--- src/rtl/pe_result_collector.sv ---
// ============================================================================
// Module   : pe_result_collector
// Purpose  : Gathers one result word per PE lane per round (any order),
//            then streams them out in lane order on a valid/ready port.
//            Optional macro PE_COLLECTOR_CHKSUM_EN appends an XOR checksum word.
// Revision : 1.0 - initial release
// ============================================================================
`default_nettype none

module pe_result_collector #(
    parameter  int NUM_PE  = 8,
    parameter  int DATA_W  = 32,
    parameter  int ROUND_W = 16,
    localparam int IDX_W   = $clog2(NUM_PE + 1)
) (
    input  logic                     clk,
    input  logic                     reset,
    input  logic [NUM_PE*DATA_W-1:0] result_i,
    input  logic [NUM_PE-1:0]        result_vld_i,
    input  logic                     clr_ovr_i,
    output logic                     accept_o,
    output logic [DATA_W-1:0]        out_data_o,
    output logic [IDX_W-1:0]         out_pe_o,
    output logic [ROUND_W-1:0]       out_round_o,
    output logic                     out_valid_o,
    input  logic                     out_ready_i,
    output logic                     round_done_o,
    output logic [NUM_PE-1:0]        overrun_o
);

    typedef enum logic [0:0] {
        COLLECT = 1'b0,
        DRAIN   = 1'b1
    } state_t;

`ifdef PE_COLLECTOR_CHKSUM_EN
    localparam logic [IDX_W-1:0] LAST_IDX = IDX_W'(NUM_PE);
`else
    localparam logic [IDX_W-1:0] LAST_IDX = IDX_W'(NUM_PE - 1);
`endif

    state_t               state_q, state_d;
    logic [NUM_PE-1:0]    cap_q, cap_d;
    logic [IDX_W-1:0]     ptr_q, ptr_d;
    logic [ROUND_W-1:0]   round_q, round_d;
    logic [DATA_W-1:0]    bank_q [NUM_PE];
    logic [DATA_W-1:0]    bank_d [NUM_PE];
    logic [NUM_PE-1:0]    ovr_q, ovr_d;
    logic                 done_q, done_d;
`ifdef PE_COLLECTOR_CHKSUM_EN
    logic [DATA_W-1:0]    chk_q, chk_d;
`endif

    logic [DATA_W-1:0]    rd_word;
    logic [NUM_PE-1:0]    ovr_set;
    logic                 draining;
    logic                 hs;

    assign draining = (state_q == DRAIN);
    assign hs       = draining && out_ready_i;

    // Loop-based read mux keeps the pointer width independent of bank depth.
    always_comb begin
        rd_word = '0;
        for (int k = 0; k < NUM_PE; k++) begin
            if (ptr_q == IDX_W'(k)) begin
                rd_word = bank_q[k];
            end
        end
`ifdef PE_COLLECTOR_CHKSUM_EN
        if (ptr_q == IDX_W'(NUM_PE)) begin
            rd_word = chk_q;
        end
`endif
    end

    always_comb begin
        state_d = state_q;
        cap_d   = cap_q;
        ptr_d   = ptr_q;
        round_d = round_q;
        bank_d  = bank_q;
        done_d  = 1'b0;
        ovr_set = '0;
`ifdef PE_COLLECTOR_CHKSUM_EN
        chk_d   = chk_q;
`endif
        case (state_q)
            COLLECT: begin
                for (int k = 0; k < NUM_PE; k++) begin
                    if (result_vld_i[k]) begin
                        if (!cap_q[k]) begin
                            bank_d[k] = result_i[k*DATA_W +: DATA_W];
                            cap_d[k]  = 1'b1;
`ifdef PE_COLLECTOR_CHKSUM_EN
                            chk_d     = chk_d ^ result_i[k*DATA_W +: DATA_W];
`endif
                        end else begin
                            ovr_set[k] = 1'b1;
                        end
                    end
                end
                if (&cap_d) begin
                    state_d = DRAIN;
                    ptr_d   = '0;
                end
            end
            DRAIN: begin
                // Any strobe while draining belongs to no open round.
                ovr_set = result_vld_i;
                if (hs) begin
                    if (ptr_q == LAST_IDX) begin
                        done_d  = 1'b1;
                        cap_d   = '0;
                        round_d = round_q + ROUND_W'(1);
                        ptr_d   = '0;
                        state_d = COLLECT;
`ifdef PE_COLLECTOR_CHKSUM_EN
                        chk_d   = '0;
`endif
                    end else begin
                        ptr_d = ptr_q + IDX_W'(1);
                    end
                end
            end
            default: state_d = COLLECT;
        endcase
        // A new overrun outranks a simultaneous clear.
        ovr_d = (clr_ovr_i ? '0 : ovr_q) | ovr_set;
    end

    always_ff @(posedge clk or negedge reset) begin
        if (!reset) begin
            state_q <= COLLECT;
            cap_q   <= '0;
            ptr_q   <= '0;
            round_q <= '0;
            ovr_q   <= '0;
            done_q  <= 1'b0;
            for (int k = 0; k < NUM_PE; k++) begin
                bank_q[k] <= '0;
            end
`ifdef PE_COLLECTOR_CHKSUM_EN
            chk_q   <= '0;
`endif
        end else begin
            state_q <= state_d;
            cap_q   <= cap_d;
            ptr_q   <= ptr_d;
            round_q <= round_d;
            ovr_q   <= ovr_d;
            done_q  <= done_d;
            for (int k = 0; k < NUM_PE; k++) begin
                bank_q[k] <= bank_d[k];
            end
`ifdef PE_COLLECTOR_CHKSUM_EN
            chk_q   <= chk_d;
`endif
        end
    end

    assign accept_o     = (state_q == COLLECT);
    assign out_valid_o  = draining;
    assign out_data_o   = draining ? rd_word : '0;
    assign out_pe_o     = ptr_q;
    assign out_round_o  = round_q;
    assign round_done_o = done_q;
    assign overrun_o    = ovr_q;

endmodule

`default_nettype wire

--- config.mk ---
export PLATFORM = asap7
export DESIGN_NAME = pe_result_collector
export DESIGN_NICKNAME = d
export VERILOG_FILES = /design/src/rtl/pe_result_collector.sv
export SDC_FILE = /design/constraint.sdc
export NUM_CORES = 1
export LEC_CHECK = 0
export ABC_AREA = 1
export BUFFER_PORTS_ARGS = -buffer_cell BUFx4_ASAP7_75t_R
export CORE_ASPECT_RATIO = 0.8
export CORE_UTILIZATION = 39
export CORNER = TC
export DETAILED_ROUTE_END_ITERATION = 10
export SETUP_SLACK_MARGIN = 20.0
export SLEW_MARGIN = 15
export SYNTH_ARGS = -nofsm -noshare
export SYNTH_HDL_FRONTEND = slang
export SYNTH_SLANG_ARGS = --single-unit
export TNS_END_PERCENT = 10
--- constraint.sdc ---
# times in ps, capacitances in fF
create_clock -name clk -period 695 [get_ports clk]
set_clock_uncertainty 5 [all_clocks]
set_input_delay 139 -clock clk [delete_from_list [all_inputs] [get_ports clk]]
set_output_delay 139 -clock clk [all_outputs]
set_load 1 [all_outputs]
### Word-level counts from Yosys, hierarchy flattened

Index checks and enable logic that the tools add are counted.

* register bits: 294
* input port bits: 268
* output and inout bits: 63
* logic and storage cells: 107

* $add $sub $neg: 2
* reduce and logical (&&, ||, !) cells: 14
* multiplexer cells: 57
* equality and inequality tests: 10
* bitwise gates (word level): 10

Operator list (count)
* 2-to-1 mux 32 bit: 9
* 2-to-1 mux 1 bit: 38
* one-hot mux 8 bit (2 select lines): 2
* AND reduction 3 bit: 9
* 2-to-1 mux 8 bit: 3
* adder 16 x 1 -> 16 bit, second input constant: 1
* == test 4 x 3 -> 1 bit, second input constant: 4
* 2-to-1 mux 4 bit: 3
* inverter 1 bit: 9
* == test 4 x 2 -> 1 bit, second input constant: 2
* bitwise OR 8 bit: 1
* one-hot mux 4 bit (2 select lines): 1
* AND reduction 8 bit: 1
* != test 2 x 1 -> 1 bit, second input constant: 3
* adder 4 x 1 -> 4 bit, second input constant: 1
* == test 4 x 1 -> 1 bit, second input constant: 1
* logical NOT 4 bit: 1
* AND reduction 2 bit: 2
* one-hot mux 1 bit (2 select lines): 1
* logical AND 1 bit: 1

### Depth between registers and ports, before layout

Gate-level depths: netlist of run 1.

* depth in word-level cells: 10
* depth in mapped cells: 8

### Worst setup path after synthesis of run 1

No wires, ideal clock.

* path type: register -> output
* start: reg ptr_q[2] (netlist: out_pe_o[2])
* end: out out_data_o[19]
* stages on the path, launching flop included: 8
* buffers on the path: 1
* setup slack: 289.6 ps
* data required time: 551.0 ps
* data arrival time: 261.4 ps
* path through: DFFASRHQNx1 > NAND2x1 > NOR2x2 > INVx4 > BUFx4f > OAI22x1 > NOR2x1 > AOI21x1

* cells in the longest elaborated chain, start to end: 10

RTL lines
* from (decl): line 44 `logic [IDX_W-1:0] ptr_q, ptr_d;`
* from (signal assigned): line 149 `ptr_q <= ptr_d;`
* logical NOT 4 bit: line 66 `if (ptr_q == IDX_W'(k)) begin`
* 2-to-1 mux 32 bit (7 in series): line 66
* 2-to-1 mux 32 bit (*): line 66
* 2-to-1 mux 32 bit (*): line 164 `assign out_data_o = draining ? rd_word : '0;`
* to (decl): line 22 `output logic [DATA_W-1:0] out_data_o,`

Mark *: on every way between the ends. The rest lies on a longest branch, timed or not.

### Worst setup path after layout of run 1

* start: reg ptr_q[2] (netlist: out_pe_o[2])
* end: out out_data_o[11]

Same word-level chain as after synthesis.

==> results of run 1 <==
[cell families (layout without fill, tap and decap cells)]
logic type,count (synthesis),count (layout),share of synthesized area (%)
compound gates,442,442,21.8
xor+xnor,9,9,0.676
buf+inv,215,509,5.86
flops,294,294,51.7
other cells,1,294,0.0203
simple gates,459,459,20.0
[power groups by stage]
stage / clock (mW) / combinational (mW) / sequential [mW]
after floorplan: 0 / 0.902 / 1.00
after global placement: 0 / 1.18 / 1.03
final: 0.398 / 1.19 / 1.02
after CTS: 0.403 / 1.19 / 1.02
after detailed placement: 0 / 1.19 / 1.03
after global routing: 0.417 / 1.25 / 1.03
[layer usage]
layer | track usage, % | wire length (um) | up-vias
M1 | - | - | 5560
M5 | 2.66 | 257 | 0
M4 | 3.40 | 560 | 216
M2 | 23.8 | 2100 | 8605
M3 | 21.3 | 2790 | 891
M6 | 0 | 0 | 0
M7 | 0 | 0 | -
[cell usage after synthesis (all sizes together)]
master     instances
OR3               60
AOI21             45
TIEHI              1
AO22               9
AND3               8
XOR2               9
BUF               90
AND2               3
OR2               19
AOI211             8
AOI221            30
OA211              7
DFFASRHQN        294
OA21               5
INV              125
NAND3             21
OAI22             28
AO21             293
NOR3               9
NAND2             41
OAI21             17
NOR2             298
[worst reg2reg max path, delay by kind of cell (launching register included)]
family,cells,stage delay [ps]
buffers and inverters,2,108
AND/OR/NAND/NOR,2,172
flip-flops,1,61
AO/OA/AOI/OAI,1,28
[cell type report]
type	count	area, um2
Fill cell	2877	274
Sequential cell	294	111
Multi-Input combinational cell	910	91.4
Timing Repair Buffer	353	37.2
Tie cell	294	12.9
Clock buffer	29	7.33
Inverter	125	5.74
Tap cell	193	5.63
Clock inverter	2	0.146
[worst min path at each step]
stage	endpoint	start	slack (ps)
2_1_floorplan	out_round_o[14]$_DFFE_PN0P_	out_round_o[14]$_DFFE_PN0P_	51
4_1_cts	out_round_o[11]$_DFFE_PN0P_	out_round_o[11]$_DFFE_PN0P_	54
3_5_place_dp	out_round_o[11]$_DFFE_PN0P_	out_round_o[11]$_DFFE_PN0P_	54
5_1_grt	bank_q[80]$_DFFE_PN0P_	reset	44
6_report	bank_q[48]$_DFFE_PN0P_	reset	50
3_3_place_gp	out_round_o[11]$_DFFE_PN0P_	out_round_o[11]$_DFFE_PN0P_	53
[layout by cell type, fill, tap and decap left out, types with 8 or more instances in the layout]
master and n:
AOI21x1 45, OR3x1 60, AO22x1 9, BUFx6f 8
NAND2x1 38, NAND3x1 20, AOI221x1 30, OAI21x1 17
AOI211x1 8, INVx1 116, XOR2x2 8, AND3x1 8
OAI22x1 28, TIEHIx1 294, BUFx3 11, BUFx8 12
OR2x2 19, DFFASRHQNx1 294, AO21x1 293, BUFx16f 18
NOR3x1 8, BUFx4 329, NOR2x1 294
[sequential cells by signal, summed over array words and instances, names as in the netlist]
name          count
out_round_o      16
round_done_o      1
out_valid_o       1
out_pe_o          4
overrun_o         8
cap_q             8
bank_q          256
[metrics by stage]
| stage | hold WS (ps) | std cells | setup WS [ps] | area (um2) |
|---|---|---|---|---|
| finish | 49.8 | 2200 | 49.1 | 272 |
| global route | 44.2 | 2200 | 32.2 | 272 |
| detailed placement | 54.0 | 2166 | 185 | 263 |
| CTS | 53.5 | 2197 | 88.7 | 271 |
| floorplan | 51.3 | 1713 | 290 | 228 |
| global placement | 53.1 | 2166 | 199 | 263 |
==> flow_summary.toml, run 1 <==
[setup_path]
path_cells = "NAND2x1, BUFx6f, NOR2x2, INVx4, OAI22x1, NOR3x1, AOI21x1, BUFx4"
r2r_cells = 5
path_class = "register to output port"
path_max_fanout = 60
crit_path_end = "out_data_o[11]"
cp.depth = 8
critPathTopFamily = "simple AND/OR/NAND/NOR gates"
crit_path_start = "out_pe_o[2]$_DFFE_PN0P_"
cpPeakStageDelay_ps = 87
rr_endpoint = "bank_q[15]$_DFFE_PN0P_"
r2r-start = "out_valid_o$_DFF_PN0_"
slowest_stage = "DFFASRHQNx1"
path_buf_inv = 3
required_ps = 551
worstSetupEndpointType = "output port"
cp.arrival_ps = 502
r2r_slack_ps = 311
crit_path_start_kind = "register"

[clock_network]
clock-sinks = 294
cts_tree = "built"
ctsResizeCount = 0
cts_root_buffer = "BUFx8"
cts_max_level = 1
hold_buffers = 0
clkSlewWorstSetupHoldPaths_ps = 16
clk_path_buf_depth = 3
cts_setup_buffers = 0
numCtsBuffers = 18
clock_latency_ps = 89

[drt]
firstDrtPassIters = 3
drtAntennaViolNets = 0
vias_per_cell = 6.94
drc = 0
drt-total-wl_mm = 5.71
vias = 15300
dr.first_iter.drc_count = 316
wire_per_inst_um = 2.60

[power]
netSwitchingPower_mw = 0.959
power_switching_share_pct = 36.9
finalPower_mw = 2.60
p_per_area_nw_per_um2 = 9560
power.leakage_nw = 182
combPwrFrac_pct = 45.6
p_int_mw = 1.64
pwr-share-seq_pct = 39.1
ir_drop_mv = 3.11
power_frac_clock_pct = 15.3

[synthesis]
yosysWarnings = 1
synth_area_leader_cell = "DFFASRHQNx1"
ys_types = 34
ys_ff_latch = 294
yosysTopAreaCellShare_pct = 51.7
ys_seq_area_share_pct = 51.7
syn_area_per_cell_um2 = 0.152
synth_area_leaders = "DFFASRHQNx1 52%, NOR2x1 12%, AO21x1 12%"
syn_area_um2 = 216
syn_inst = 1420

[min_path]
min_path_type = "input pin to async pin"

[placed_design]
hpwlAfterDp_mm = 4.23
io_buffers = 330
finalWeightedCongestion = 0.569

[timing]
hold_viol_final = 0
setup_viol = 0
period_minus_slack_ps = 646
slew_viol_final = 0
tightest_slew_ps = 301
min_period_over_period_pct = 92.9
slew_headroom_pct = 5.88
rsz0062_at_grt = "no"
fin_tns_setup_ps = 0
fmax_ghz = 1.55

[grt]
grt_overflow = 0
grt_max_degree = 136
grt.total_usage_pct = 10.4
grt_first_pass_wirelength_mm = 8.44
first_global_vias = 14200

[finish]
finish.utilization_pct = 49.8
nNetsFinal = 2264
n_antenna_cell = 0
syn2layout_area_growth_pct = 26.1
drive_above_1_share_pct = 22.1

[die]
core_um2 = 546
die_w_um = 28.3
start_util_pct = 39.5
dieArea_um2 = 651
io_pins = 331
fp.dieH_um = 23.0
core.rowCount = 77

[status]
status = "finished, final reports clean"

[flow_run]
cap_viol_max_count = 0
Note: power is estimated with default switching activity, not from simulation.
==> inputs of run 2 (changes only) <==
--- a/config.mk
+++ b/config.mk
@@ -12,4 +12,5 @@
 export CORNER = TC
 export DETAILED_ROUTE_END_ITERATION = 10
+export RECOVER_POWER = 100
 export SETUP_SLACK_MARGIN = 20.0
 export SLEW_MARGIN = 15
--- a/constraint.sdc
+++ b/constraint.sdc
@@ -4,3 +4,3 @@
 set_input_delay 139 -clock clk [delete_from_list [all_inputs] [get_ports clk]]
 set_output_delay 139 -clock clk [all_outputs]
-set_load 1 [all_outputs]
+set_load 10 [all_outputs]
==> run 2 against run 1 <==
Effect of this change: highest routed layer unchanged; critical endpoint is now out_data_o[12]; critical path type unchanged; sequential power about the same; largest cell class unchanged; the run now ends with max-slew violations unresolved; via count increased by 1.3%; die area unchanged.
==> flow_summary.toml, run 2 (synthesis results as in run 1) <==
[timing]
setup_viol = 0
whs_ps = 52.8
fmax_ghz = 1.56
fin_tns_setup_ps = 0
rsz0062_at_grt = "no"
slew_headroom_pct = -35.4
min_period_over_period_pct = 92.0
slew_viol_final = 363
layout_setup_ws_ps = 55.4
tightest_slew_ps = 433
period_minus_slack_ps = 640
hold_viol_final = 0

[setup_path]
cpPeakStageDelay_ps = 81
path_cells = "INVx1, NAND2x2, NOR2x2, BUFx2, AOI221x1, AOI21x1, BUFx2"
worstSetupEndpointType = "output port"
slowest_stage = "DFFASRHQNx1"
path_max_fanout = 22
path_class = "register to output port"
cpMostUsedCell = "BUFx2"
crit_path_start_kind = "register"
cp.arrival_ps = 496
required_ps = 551

[finish]
largest_reg_flops = 256
top_register = "bank_q"
fillers = 2901
nNetsFinal = 2265
final_cell_mix = "294 x NOR2x1, 294 x DFFASRHQNx1, 294 x TIEHIx1"
n_antenna_cell = 0
drive_above_1_share_pct = 22.0
syn2layout_area_growth_pct = 24.2

[die]
core.rowCount = 77
fp.dieH_um = 23.0
die_w_um = 28.3
dieArea_um2 = 651
io_pins = 331
core_um2 = 546
start_util_pct = 39.5

[placed_design]
io_buffers = 330
hpwlAfterDp_mm = 4.26
finalWeightedCongestion = 0.554
preCtsSetupSlack_ps = 90.3

[power]
ir_drop_mv = 4.45
combPwrFrac_pct = 49.8
p_int_mw = 1.58
power.leakage_nw = 173
p_per_area_nw_per_um2 = 10400
power_switching_share_pct = 43.3
netSwitchingPower_mw = 1.20
pwr-share-seq_pct = 36.6
power_frac_clock_pct = 13.7

[grt]
first_global_vias = 14400
grt_max_degree = 93
grt.total_usage_pct = 10.5
grt_overflow = 0
grt_first_pass_wirelength_mm = 8.54

[drt]
drt-total-wl_mm = 5.77
dr.first_iter.drc_count = 336
firstDrtPassIters = 4
wl_m2_mm = 2.15
drc = 0
wl_m4_um = 573
top_layer = "M5"
vias_per_cell = 7.03
m3_length_mm = 2.77
vias = 15500
drtAntennaViolNets = 0
wire_per_inst_um = 2.62

[clock_network]
cts_root_buffer = "BUFx8"
cts_max_level = 1
clkSlewWorstSetupHoldPaths_ps = 17
clk_path_buf_depth = 3
clock_latency_ps = 90
numCtsBuffers = 18
cts_tree = "built"
cts_setup_buffers = 0
hold_buffers = 0
clock-sinks = 294

[min_path]
min_path_type = "register to register"

[flow_run]
cap_viol_max_count = 0

[status]
failed_checks = "max-slew violations"
status = "complete, but fails checks"
==> run 2: changes by cell type in the layout (fill, tap and decap cells not counted), sizes merged <==
cell  delta
INV      +8
BUF      -6
==> run 2: metal layers <==
metal,vias up,track usage (%)
M1,5564,-
M2,8768,24.4
M3,914,20.8
M4,224,3.53
M5,0,2.91
M6,0,0
M7,-,0
==> run 2: final cells by class <==
cell class,instances,area [um2],area share (%)
tie cells,294,12.9,4.80
multi-input cells,910,91.2,34.1
inverters,125,5.69,2.12
clock buffers,22,6.11,2.28
repair buffers,354,33.9,12.7
flip-flops and latches,294,111,41.6
clock inverters,10,0.802,0.300
well taps,193,5.63,2.10
==> run 2: critical path, delay by kind of cell (launching register included) <==
| family | cells | cell delay (ps) |
|---|---|---|
| buf+inv | 3 | 151 |
| flops | 1 | 81 |
| simple gates | 2 | 98 |
| compound gates | 2 | 62 |
==> run 2: what timing repair did <==
| item | 4_1_cts | 5_1_grt |
|---|---|---|
| pin swaps | 0 | 0 |
| endpoints found under the setup margin | 22 | 22 |
| resized for setup | 1 | 1 |
==> run 2: worst paths after layout <==
kind,startpoint,endpoint,slack (ps),cells after the start
max,out_pe_o[1]$_DFFE_PN0P_,out_data_o[12],55,7
min reg2reg,out_round_o[11]$_DFFE_PN0P_,out_round_o[11]$_DFFE_PN0P_,53,1
min in group asynchronous,reset,bank_q[48]$_DFFE_PN0P_,58,1
min,out_round_o[11]$_DFFE_PN0P_,out_round_o[11]$_DFFE_PN0P_,53,1
max in group asynchronous,reset,bank_q[250]$_DFFE_PN0P_,224,3
max reg2reg,out_valid_o$_DFF_PN0_,bank_q[17]$_DFFE_PN0P_,150,5
==> run 2: stage by stage <==
stage | cell area, um2 | power, mW | utilization, % | std cells
2_1_floorplan | 228 | 2.14 | - | 1713
3_3_place_gp | 263 | 2.45 | 48.3 | 2169
3_5_place_dp | 263 | 2.45 | 48.3 | 2169
4_1_cts | 270 | 2.83 | 49.6 | 2201
5_1_grt | 268 | 2.88 | 49.1 | 2202
6_report | 268 | 2.78 | 49.1 | 2202
==> run 2: power groups by stage <==
stage	Sequential (mW)	Combinational, mW	Clock (mW)
floorplan	1.01	1.14	0
finish	1.02	1.38	0.380
CTS	1.02	1.43	0.384
detailed placement	1.03	1.43	0
global route	1.03	1.45	0.398
global placement	1.03	1.42	0
==> inputs of run 3 (changes only) <==
- CORE_ASPECT_RATIO: 0.8 -> default
- CORE_MARGIN: default -> 1
- CORE_UTILIZATION: 39 -> 61
- PLACE_DENSITY: default -> 0.88
==> run 3 against run 2 <==
Effect of this change: the flow finishes with violations (max-capacitance violations, max-slew violations); via count rose by 2.1%; die area shrank 34%; combinational power about the same; final cell count decreased by 1.3%; sequential power about the same; critical endpoint is now out_data_o[10]; highest routed layer unchanged.
==> flow_summary.toml, run 3 (synthesis results as in run 1) <==
[power]
power.leakage_nw = 176
finalPower_mw = 2.87
p_per_area_nw_per_um2 = 10700
ir_drop_mv = 3.63

[grt]
use_m3_pct = 30.5
grt_overflow = 0
m4_usage_pct = 5.29
grt_first_pass_wirelength_mm = 8.06
first_global_vias = 15000
grt.total_usage_pct = 14.7
grt_max_degree = 124
gr-max-usage-layer = "M2"
m2_usage_pct = 31.4

[setup_path]
required_ps = 551
r2r-start = "out_valid_o$_DFF_PN0_"
crit_path_start_kind = "register"
r2r_slack_ps = 141
crit_path_start = "out_pe_o[1]$_DFFE_PN0P_"
path_max_fanout = 32
cpMostUsedCell = "AOI21x1"
path_cells = "INVx1, NAND2x1, NOR2x1, BUFx3, AOI21x1, OA21x2, AOI21x1, BUFx2"
rr_endpoint = "bank_q[174]$_DFFE_PN0P_"
slowest_stage = "NAND2x1"
cp.arrival_ps = 501
crit_path_end = "out_data_o[10]"
cpPeakStageDelay_ps = 91
worstSetupEndpointType = "output port"
path_class = "register to output port"
r2r_cells = 5

[flow_run]
cap_viol_max_count = 1

[die]
fp.dieH_um = 20.8
die_w_um = 20.8
start_util_pct = 61.8
core_um2 = 349
dieArea_um2 = 433
core.rowCount = 69
io_pins = 331

[timing]
tightest_slew_ps = 602
fmax_ghz = 1.55
fin_tns_setup_ps = 0
period_minus_slack_ps = 645
whs_ps = 54.2
rsz0062_at_grt = "no"
hold_viol_final = 0
setup_viol = 0
min_period_over_period_pct = 92.8
slew_viol_final = 433
slew_headroom_pct = -88.2

[clock_network]
clkSlewWorstSetupHoldPaths_ps = 15
cts_max_level = 2
cts_root_buffer = "BUFx4"
cts_tree = "built"
hold_buffers = 0
clk_path_buf_depth = 3
cts_setup_buffers = 0
ctsResizeCount = 0
clock_latency_ps = 97
clock-sinks = 294
numCtsBuffers = 37

[drt]
dr.first_iter.drc_count = 452
drc = 0
wire_per_inst_um = 2.42
vias = 15800
drt-total-wl_mm = 5.25
firstDrtPassIters = 5
vias_per_cell = 7.27
drtAntennaViolNets = 0

[finish]
final_cell_mix = "295 x NOR2x1, 294 x DFFASRHQNx1, 294 x TIEHIx1"
n_antenna_cell = 0
final_area_um2 = 269
fillers = 1752
top_register = "bank_q"
largest_reg_flops = 256
final_common_cell = "NOR2x1"
nNetsFinal = 2276
drive_above_1_share_pct = 22.9
syn2layout_area_growth_pct = 24.8

[min_path]
hold_depth = 1
min_path_type = "register to register"

[status]
failed_checks = "max-capacitance violations, max-slew violations"
status = "complete, but fails checks"

[placed_design]
finalWeightedCongestion = 0.607
hpwlAfterDp_mm = 3.83
placed_cell_area_um2 = 261
io_buffers = 330
[run 3: cell types whose count changed in the layout (fill, tap and decap cells not counted), moves of 3 or more]
cell,before,now
BUFx10,1,6
INVx3,9,4
BUFx3,1,4
BUFx8,4,47
INVx4,4,1
BUFx16f,16,0
[run 3: where the power goes]
| part | total, mW | leakage (nW) | switching [mW] | internal, mW |
|---|---|---|---|---|
| logic | 1.38 | 110 | 0.824 | 0.552 |
| registers | 1.03 | 51.1 | 0.196 | 0.830 |
| clock network | 0.469 | 14.3 | 0.183 | 0.285 |
[run 3: stage by stage]
stage / util, % / worst slack (ps) / cells
finish: 77.1 / 50.0 / 2173
global route: 77.1 / 34.5 / 2173
CTS: 77.8 / 61.8 / 2173
detailed placement: 74.7 / 166 / 2107
global placement: 74.7 / 178 / 2107
floorplan: - / 247 / 1713
[run 3: cell type report]
| cell class | instances | area (um2) | area share [%] |
|---|---|---|---|
| Sequential cell | 294 | 111 | 41.4 |
| Multi-Input combinational cell | 910 | 91.1 | 33.9 |
| Timing Repair Buffer | 346 | 33.2 | 12.3 |
| Tie cell | 294 | 12.9 | 4.78 |
| Clock buffer | 64 | 10.4 | 3.86 |
| Inverter | 125 | 5.69 | 2.11 |
| Tap cell | 138 | 4.02 | 1.50 |
| Clock inverter | 2 | 0.394 | 0.146 |
[run 3: worst min path at each step]
stage,end,slack [ps],start
global route,out_round_o[14]$_DFFE_PN0P_,57,out_round_o[14]$_DFFE_PN0P_
global placement,out_round_o[14]$_DFFE_PN0P_,53,out_round_o[14]$_DFFE_PN0P_
detailed placement,out_round_o[14]$_DFFE_PN0P_,55,out_round_o[14]$_DFFE_PN0P_
floorplan,out_round_o[14]$_DFFE_PN0P_,51,out_round_o[14]$_DFFE_PN0P_
finish,out_round_o[14]$_DFFE_PN0P_,54,out_round_o[14]$_DFFE_PN0P_
CTS,out_round_o[14]$_DFFE_PN0P_,55,out_round_o[14]$_DFFE_PN0P_
[run 3: routing by layer]
metal | wire (um) | up-vias
M2 | 1520 | 8496
M7 | 0 | -
M6 | 0 | 0
M1 | - | 5601
M3 | 2630 | 1426
M5 | 301 | 0
M4 | 795 | 269
[run 3: critical path: cells and delay by family, from the launching register on]
kind | cells | cell delay [ps]
and+or+nand+nor | 2 | 120
DFF | 1 | 78
AOI/OAI and AO/OA | 3 | 65
buffers and inverters | 3 | 117
